## config.mk

```make
export PLATFORM = asap7
export DESIGN_NAME = coherence_bus_ctrl
export DESIGN_NICKNAME = d
export VERILOG_FILES = /design/src/rtl/cpu_types_pkg.sv /design/src/rtl/rr_arbiter.sv /design/src/rtl/coherence_bus_ctrl.sv
export SDC_FILE = /design/constraint.sdc
export NUM_CORES = 1
export LEC_CHECK = 0
export ABC_AREA = 1
export BUFFER_PORTS_ARGS = -buffer_cell BUFx4_ASAP7_75t_R
export CORE_AREA = 1 1 29.7 29.9
export CORNER = WC
export DETAILED_ROUTE_END_ITERATION = 10
export DIE_AREA = 0 0 30.7 30.9
export GPL_ROUTABILITY_DRIVEN = 0
export SYNTH_ARGS = -nofsm -noshare
export SYNTH_HDL_FRONTEND = slang
export SYNTH_SLANG_ARGS = --single-unit
```

## constraint.sdc

```tcl
# times in ps, capacitances in fF
create_clock -name CLK -period 740 [get_ports CLK]
set_clock_uncertainty 20 [all_clocks]
set_input_delay 185 -clock CLK [delete_from_list [all_inputs] [get_ports CLK]]
set_output_delay 185 -clock CLK [all_outputs]
set_load 1 [all_outputs]
```

## src/rtl/cpu_types_pkg.sv

```systemverilog
// ============================================================================
// cpu_types_pkg: shared RAM-state encoding, coherence FSM states, RR helper.
// Rev 1.0
// ============================================================================
`default_nettype none

package cpu_types_pkg;

    typedef enum logic [1:0] {
        FREE   = 2'b00,
        BUSY   = 2'b01,
        ACCESS = 2'b10,
        ERROR  = 2'b11
    } ramstate_t;

    typedef enum logic [2:0] {
        IDLE  = 3'd0,
        SNOOP = 3'd1,
        SWB   = 3'd2,
        LOAD  = 3'd3,
        WB    = 3'd4
    } cc_state_t;

    localparam int RR_MAX = 8;
    localparam int RR_IW  = 3;

    // First set bit of req at or after ptr, wrapping at n; returns ptr if none.
    function automatic int rr_pick(input logic [RR_MAX-1:0] req, input int ptr, input int n);
        int   res;
        int   idx;
        logic found;
        res   = ptr;
        found = 1'b0;
        for (int i = 0; i < RR_MAX; i++) begin
            if (i < n && !found) begin
                idx = (ptr + i) % n;
                if (req[idx[RR_IW-1:0]]) begin
                    res   = idx;
                    found = 1'b1;
                end
            end
        end
        return res;
    endfunction

endpackage

`default_nettype wire

```

## src/rtl/rr_arbiter.sv

```systemverilog
// ============================================================================
// rr_arbiter: round-robin grant index with a pointer that moves past the winner.
// Rev 1.0
// ============================================================================
`default_nettype none

module rr_arbiter
    import cpu_types_pkg::*;
#(
    parameter int N = 4
) (
    input  logic                 clk,
    input  logic                 rst_n,
    input  logic [N-1:0]         req_i,
    input  logic                 adv_i,
    output logic [$clog2(N)-1:0] grant_o
);

    localparam int IW = $clog2(N);

    logic [IW-1:0]     ptr_q;
    logic [IW-1:0]     ptr_d;
    logic [RR_MAX-1:0] req_w;

    always_comb begin
        req_w          = '0;
        req_w[N-1:0]   = req_i;
        grant_o        = IW'(rr_pick(req_w, int'(ptr_q), N));
        ptr_d          = (grant_o == IW'(N-1)) ? '0 : grant_o + IW'(1);
    end

    always_ff @(posedge clk or negedge rst_n) begin
        if (!rst_n) begin
            ptr_q <= '0;
        end else if (adv_i) begin
            ptr_q <= ptr_d;
        end
    end

endmodule

`default_nettype wire

```

## src/rtl/coherence_bus_ctrl.sv

```systemverilog
// ============================================================================
// coherence_bus_ctrl: N-CPU snooping I/D memory controller over one RAM port.
// Rev 1.0
// ============================================================================
`default_nettype none

module coherence_bus_ctrl
    import cpu_types_pkg::*;
#(
    parameter int CPUS  = 4,
    parameter int WORDS = 2,
    parameter int AW    = 32,
    parameter int DW    = 32
) (
    input  logic                CLK,
    input  logic                nRST,
    input  logic [CPUS-1:0]     iREN,
    input  logic [CPUS*AW-1:0]  iaddr,
    output logic [CPUS-1:0]     iwait,
    output logic [CPUS*DW-1:0]  iload,
    input  logic [CPUS-1:0]     dREN,
    input  logic [CPUS-1:0]     dWEN,
    input  logic [CPUS*AW-1:0]  daddr,
    input  logic [CPUS*DW-1:0]  dstore,
    output logic [CPUS-1:0]     dwait,
    output logic [CPUS*DW-1:0]  dload,
    input  logic [CPUS-1:0]     cctrans,
    input  logic [CPUS-1:0]     ccwrite,
    output logic [CPUS-1:0]     ccwait,
    output logic [CPUS-1:0]     ccinv,
    output logic [CPUS*AW-1:0]  ccsnoopaddr,
    output logic                ramREN,
    output logic                ramWEN,
    output logic [AW-1:0]       ramaddr,
    output logic [DW-1:0]       ramstore,
    input  logic [DW-1:0]       ramload,
    input  logic [1:0]          ramstate
);

    localparam int            IW        = $clog2(CPUS);
    localparam int            BW        = (WORDS > 1) ? $clog2(WORDS) : 1;
    localparam logic [BW-1:0] LAST_BEAT = BW'(WORDS - 1);

    cc_state_t       state_q;
    logic [IW-1:0]   dgrant_q;
    logic [IW-1:0]   supplier_q;
    logic [BW-1:0]   beat_q;

    logic [CPUS-1:0] dreq;
    logic [CPUS-1:0] grant_oh;
    logic [CPUS-1:0] d_arb_req;
    logic [CPUS-1:0] dirty_others;
    logic [IW-1:0]   dirty_idx;
    logic [IW-1:0]   d_pick;
    logic [IW-1:0]   i_pick;
    logic            d_any;
    logic            ram_access;
    logic            xfer_state;
    logic            d_done;
    logic            i_fetch;
    logic            i_done;
    logic [AW-1:0]   daddr_g;
    logic [DW-1:0]   dstore_g;
    logic [DW-1:0]   dstore_s;

    assign dreq       = dREN | dWEN;
    assign d_any      = |dreq;
    assign grant_oh   = CPUS'(1) << dgrant_q;
    assign ram_access = (ramstate == ACCESS);
    assign xfer_state = (state_q == SWB) || (state_q == LOAD) || (state_q == WB);
    assign d_done     = xfer_state && ram_access && (beat_q == LAST_BEAT);
    assign i_fetch    = (state_q == IDLE) && !d_any && (|iREN);
    assign i_done     = i_fetch && ram_access;
    assign daddr_g    = daddr[dgrant_q*AW +: AW];
    assign dstore_g   = dstore[dgrant_q*DW +: DW];
    assign dstore_s   = dstore[supplier_q*DW +: DW];

    // While a transaction is open the data arbiter only sees the owner, so the
    // advance strobe moves the pointer past the CPU actually served.
    assign d_arb_req  = (state_q == IDLE) ? dreq : grant_oh;

    rr_arbiter #(.N(CPUS)) u_darb (
        .clk     (CLK),
        .rst_n   (nRST),
        .req_i   (d_arb_req),
        .adv_i   (d_done),
        .grant_o (d_pick)
    );

    rr_arbiter #(.N(CPUS)) u_iarb (
        .clk     (CLK),
        .rst_n   (nRST),
        .req_i   (iREN),
        .adv_i   (i_done),
        .grant_o (i_pick)
    );

    always_comb begin
        dirty_others = ccwrite & ~grant_oh;
        dirty_idx    = '0;
        for (int j = CPUS - 1; j >= 0; j--) begin
            if (dirty_others[j]) begin
                dirty_idx = IW'(j);
            end
        end
    end

    always_ff @(posedge CLK or negedge nRST) begin
        if (!nRST) begin
            state_q    <= IDLE;
            dgrant_q   <= '0;
            supplier_q <= '0;
            beat_q     <= '0;
        end else begin
            case (state_q)
                IDLE: begin
                    if (d_any) begin
                        dgrant_q <= d_pick;
                        beat_q   <= '0;
                        state_q  <= dWEN[d_pick] ? WB : SNOOP;
                    end
                end
                SNOOP: begin
                    if (|dirty_others) begin
                        supplier_q <= dirty_idx;
                        state_q    <= SWB;
                    end else begin
                        state_q    <= LOAD;
                    end
                end
                SWB, LOAD, WB: begin
                    if (ram_access) begin
                        if (beat_q == LAST_BEAT) begin
                            beat_q  <= '0;
                            state_q <= IDLE;
                        end else begin
                            beat_q  <= beat_q + BW'(1);
                        end
                    end
                end
                default: state_q <= IDLE;
            endcase
        end
    end

    always_comb begin
        iwait       = '1;
        dwait       = '1;
        ccwait      = '0;
        ccinv       = '0;
        ccsnoopaddr = '0;
        ramREN      = 1'b0;
        ramWEN      = 1'b0;
        ramaddr     = '0;
        ramstore    = '0;
        iload       = '0;
        dload       = '0;
        if (nRST) begin
            for (int c = 0; c < CPUS; c++) begin
                iload[c*DW +: DW] = ramload;
                dload[c*DW +: DW] = ramload;
            end
        end
        case (state_q)
            IDLE: begin
                if (i_fetch) begin
                    ramREN  = 1'b1;
                    ramaddr = iaddr[i_pick*AW +: AW];
                    if (ram_access) begin
                        iwait[i_pick] = 1'b0;
                    end
                end
            end
            SNOOP: begin
                for (int j = 0; j < CPUS; j++) begin
                    if (j != int'(dgrant_q)) begin
                        ccwait[j]               = 1'b1;
                        ccinv[j]                = cctrans[dgrant_q];
                        ccsnoopaddr[j*AW +: AW] = daddr_g;
                    end
                end
            end
            SWB: begin
                ccwait[supplier_q]                 = 1'b1;
                ccsnoopaddr[supplier_q*AW +: AW]   = daddr_g;
                ramWEN                             = 1'b1;
                ramaddr                            = daddr_g;
                ramstore                           = dstore_s;
                dload[dgrant_q*DW +: DW]           = dstore_s;
                if (ram_access) begin
                    dwait[dgrant_q]   = 1'b0;
                    dwait[supplier_q] = 1'b0;
                end
            end
            LOAD: begin
                ramREN  = 1'b1;
                ramaddr = daddr_g;
                if (ram_access) begin
                    dwait[dgrant_q] = 1'b0;
                end
            end
            WB: begin
                ramWEN   = 1'b1;
                ramaddr  = daddr_g;
                ramstore = dstore_g;
                if (ram_access) begin
                    dwait[dgrant_q] = 1'b0;
                end
            end
            default: ;
        endcase
    end

endmodule

`default_nettype wire
```

==> flow_results.org <==
** Clock network
- Clk pin slew, worst setup/hold paths :: 19 ps
- In this run the clock root is driven by a BUFx8.
- For the worst-skew pair, the clock arrives at the later sink with an insertion delay of ~60 ps.
- TritonCTS clock tree :: built
- In this run the number of H-tree levels came out at 1.
- Counting every sink on the clock net gives 12.
- The longest clock path from root to sink contains 2 buffers.
- TritonCTS buffer count :: 3
- Number of hold-repair buffers added at the cts stage :: 0

** Routing
- For this block, the initial DRC count from the detailed router was 353.
- In the routed layout, each cell is associated on average with a via count of 7.38.
- Number of optimization iterations in the first detailed-route pass :: 4
- The routed design has 9240 um of wire.
- Antenna viol nets, final :: 0
- Post-detailed-route DRC marker count :: 0
- Average wire per cell in the routed design :: 3.39 um
- Detailed routing inserted a total of 20,100 vias.

** Final layout
- Combined flip-flop and latch cell area :: between 4 and 5 um^2
- The finished cells cover 270 um^2.
- Multi-input gate area in the final layout :: 130 um^2
- The number of antenna diodes in the final layout is 0.
- Fillcell total :: just over 4,000
- In the final layout, the share of cells above drive strength 1 is roughly 55%.
- For this run, the number of standard cells in the final layout without fillers is approximately 2,700.
- Layout overhead on the synthesized area :: 73.1%
- Total Nets Final :: 2,899

** Run status
- Failing checks :: setup timing
- Run status :: finished, violations left

** Power
- Combinational share of power :: 96.5%
- The internal portion of the total power is 0.000668 W.
- Maximum VDD drop :: 1950 uV
- Net switching fraction of the power :: between 50% and 60%
- Switching component of the power :: 0.000751 W
- Total power divided by cell area :: 5270 nW/um^2
- Sequential cells account for 2.0% of the total power.
- For this design the static power due to leakage is 4390 nW.
- Share of total power in the clock network :: 1.4%
- Power consumption :: 0.00142 W

** Worst setup path
- Destination of the worst register-to-register timing path :: state_q[0]$_DFFE_PN0P_
- Data on the critical path arrives at its endpoint at 669 ps.
- Required time of the critical path :: 535 ps
- CP max FO :: 8
- Startpoint of the lowest-slack register-to-register path :: dgrant_q[0]$_DFFE_PN0P_
- Family with the most delay on the worst path :: buffers and inverters
- CP startpoint kind :: register
- Slowest stage cell, crit path :: DFFASRHQNx1
- Startpoint-to-endpoint class of the critical path :: reg2out
- Counting cells, the worst reg-to-reg path comes to 15.
- R2R setup slack :: between 40 and 50 ps
- STA classifies the critical path endpoint as an output port.
- The number of buffers and inverters on the critical path is 5.
- CP Cell Sequence :: BUFx6f, XOR2x1, INVx2, NOR2x1, NOR2x2, AND3x2, OAI21x1, NAND2x2, BUFx6f, NOR2x2, BUFx6f, OAI21x1, AOI21x1, NOR2x1, OAI21x1, BUFx4
- Delay contributed by the slowest stage of the critical path :: 91 ps

** Synth
- Counting flops and latches in the post-synthesis netlist gives 12.
- Number of warning messages in the yosys log :: 1
- Mean post-synth cell area :: 0.105 um^2
- Share of async-settable or async-resettable flops after synthesis :: 100%
- Distinct cell type count after synthesis :: 39
- Among all flip-flop cells after synthesis, the most frequent one is DFFASRHQNx1.
- Part of the Yosys area used for sequential elements :: 2.92%
- Synthesized instance count :: 1,492
- Cell area after synthesis :: 156 um^2

** Hold path
- The worst hold path was traced through 2 stages.
- Hold/Removal Path Class :: reg2reg
- In this run the most critical hold path is launched from beat_q$_DFFE_PN0P_.
- For hold timing, the worst endpoint is beat_q$_DFFE_PN0P_.

** GRT
- Wire length of the first global-routing pass :: 12,300 um
- After global routing the overflow that remains totals 0.
- Maximum number of pins on one net before global-route repair :: between 40 and 50
- The via count of the first global-routing pass came to 18,100.
- Overall routing resource usage :: 10.9%

** Timing
- Crit share post-route :: 118%
- Final critical-path required period :: 874 ps
- Once routing completed, OpenROAD measured the worst setup slack at -134 ps.
- Final max-slew violation count :: 0
- The number of hold violations in the final report came to 0.
- Measured against its own limit, the worst slew margin works out to 17.2%.
- Setup violations remaining at the end of the flow were counted as 36.
- Slew of the pin with the lowest slew margin :: 265 ps
- Peak Freq :: 1140 MHz
- Setup repair after global routing could not meet its margin everywhere.

** Floorplanning
- Die Width :: 30.7 um
- For this design the top-level I/O count stands at a little over 900.
- Vertical die dimension :: 30.9 um
- Once the floorplan was initialized, standard cells occupied 19.0% of the core.
- Row generation in the floorplan step produced 106 rows.
- In this run the standard cell core region covers 821 um^2.
- The die covers ~950 um^2.

** Placed design
- I/O Buffers :: 905
- In this run, placement finished with an instance count of roughly 2,600.
- Detailed placement finished with a half-perimeter wire length of 7790 um.
- Post-place instance area :: 255 um^2
- Pre-CTS setup slack :: -152 ps

** Job
- Max-capacitance violation count :: 0
registers in the layout (all words and copies together), names as in the netlist:
signal and count:
dgrant_q 2, supplier_q 2, u_iarb.ptr_q 2, u_darb.ptr_q 2, state_q 3, beat_q 1
per-layer routing:
layer	wire length [um]	global-route usage, %	vias to the layer above
M7	0	0	-
M6	0	0	0
M5	767	5.07	2
M4	1360	6.15	573
M3	4080	20.8	1811
M2	3040	21.6	10600
M1	-	-	7117
synth_stat cells, types with 2 or more instances:
cell	n	area, um^2
AND2x2	102	8.92
AND3x1	14	1.22
AO21x1	159	13.9
AO221x1	16	2.33
AO22x1	129	16.9
AOI21x1	92	10.7
AOI221x1	49	10.0
AOI22x1	2	0.292
BUFx12f	7	1.84
BUFx2	191	13.9
BUFx3	20	1.75
BUFx4f	2	0.233
BUFx5	5	0.583
BUFx6f	7	1.02
DFFASRHQNx1	12	4.55
INVx1	52	2.27
INVx2	5	0.292
NAND2x1	49	4.29
NAND2x2	9	1.31
NAND3x1	6	0.962
NOR2x1	263	23.0
NOR2x2	12	1.75
NOR3x1	2	0.321
OA21x2	7	0.714
OAI21x1	263	30.7
OR3x1	3	0.262
XOR2x1	2	0.350
cells in the final DEF, fill, tap and decap left out, types with 7 or more instances in the layout:
cell           n
BUFx4        883
OAI21x1      263
NOR2x1       261
AO21x1       158
AO22x1       126
BUFx2        107
AND2x2       100
AOI21x1       92
BUFx6f        85
BUFx3         61
AOI221x1      49
NAND2x1       47
INVx1         41
BUFx4f        24
NOR2x2        15
AO221x1       15
BUFx12f       15
AND3x1        14
DFFASRHQNx1   12
TIEHIx1       12
NAND2x2       11
INVx3          8
OA21x2         7
power groups by stage:
stage	Clock, W	Combinational (W)	Sequential [W]
6_report	0.0000204	0.00137	0.0000288
5_1_grt	0.0000211	0.00143	0.0000296
4_1_cts	0.0000205	0.00134	0.0000287
3_5_place_dp	0	0.00124	0.0000326
3_3_place_gp	0	0.00124	0.0000325
2_1_floorplan	0	0.000771	0.0000283
per-stage QoR:
step	TNS [ps]	utilization, %	hold WS [ps]
finish	-4245	32.9	93.6
global route	-5024	32.9	96.8
CTS	-4463	32.3	94.7
detailed placement	-4988	31.0	94.4
global placement	-4877	31.0	93.1
floorplan	-1017	-	90.0
kinds of logic (layout without fill, tap and decap cells):
group	Yosys count	count (layout)	share of synthesized area, %
buffers and inverters	291	1245	14.2
AND/OR/NAND/NOR	466	467	27.5
other	1	12	0.0280
AO/OA/AOI/OAI	719	719	55.0
XOR/XNOR	3	3	0.327
flip-flops	12	12	2.92
worst reg2reg max path, stage delays in order (launching register included):
cell and delay (ps):
DFFASRHQNx1 109, BUFx3 44, NOR2x2 20, BUFx4f 48, OAI21x1 46, INVx1 35
OAI21x1 27, NAND2x1 54, NOR2x1 36, NAND2x1 42, OAI21x1 44, NAND2x1 41
AOI21x1 32, OAI21x1 24, NAND2x1 21, OAI21x1 19
worst max path at each step:
| stage | start | end | slack (ps) | cells after the start |
|---|---|---|---|---|
| 2_1_floorplan | iREN[0] | ramaddr[14] | -33 | 14 |
| 3_3_place_gp | iREN[0] | ramaddr[24] | -147 | 15 |
| 3_5_place_dp | iREN[0] | ramaddr[26] | -152 | 15 |
| 4_1_cts | u_iarb.ptr_q[0]$_DFFE_PN0P_ | ramaddr[26] | -137 | 16 |
| 5_1_grt | u_iarb.ptr_q[0]$_DFFE_PN0P_ | ramaddr[18] | -156 | 16 |
| 6_report | u_iarb.ptr_q[0]$_DFFE_PN0P_ | ramaddr[13] | -134 | 16 |
area by class of cell:
cell class,instances,area share (%)
Clock buffer,4,0.259
Tap cell,266,2.87
Timing Repair Buffer,1183,45.8
Tie cell,12,0.194
Sequential cell,12,1.68
Inverter,58,1.12
Multi-Input combinational cell,1189,48.1
timing repair:
item / 4_1_cts / 5_1_grt
gates resized for setup: 60 / 89
endpoints found under the hold margin: 0 / 0
setup endpoints to repair: 279 / 230
pin swaps: 24 / 32
cloned: 4 / 5
setup buffers: 69 / 20
(Power assumes the default switching activity.)
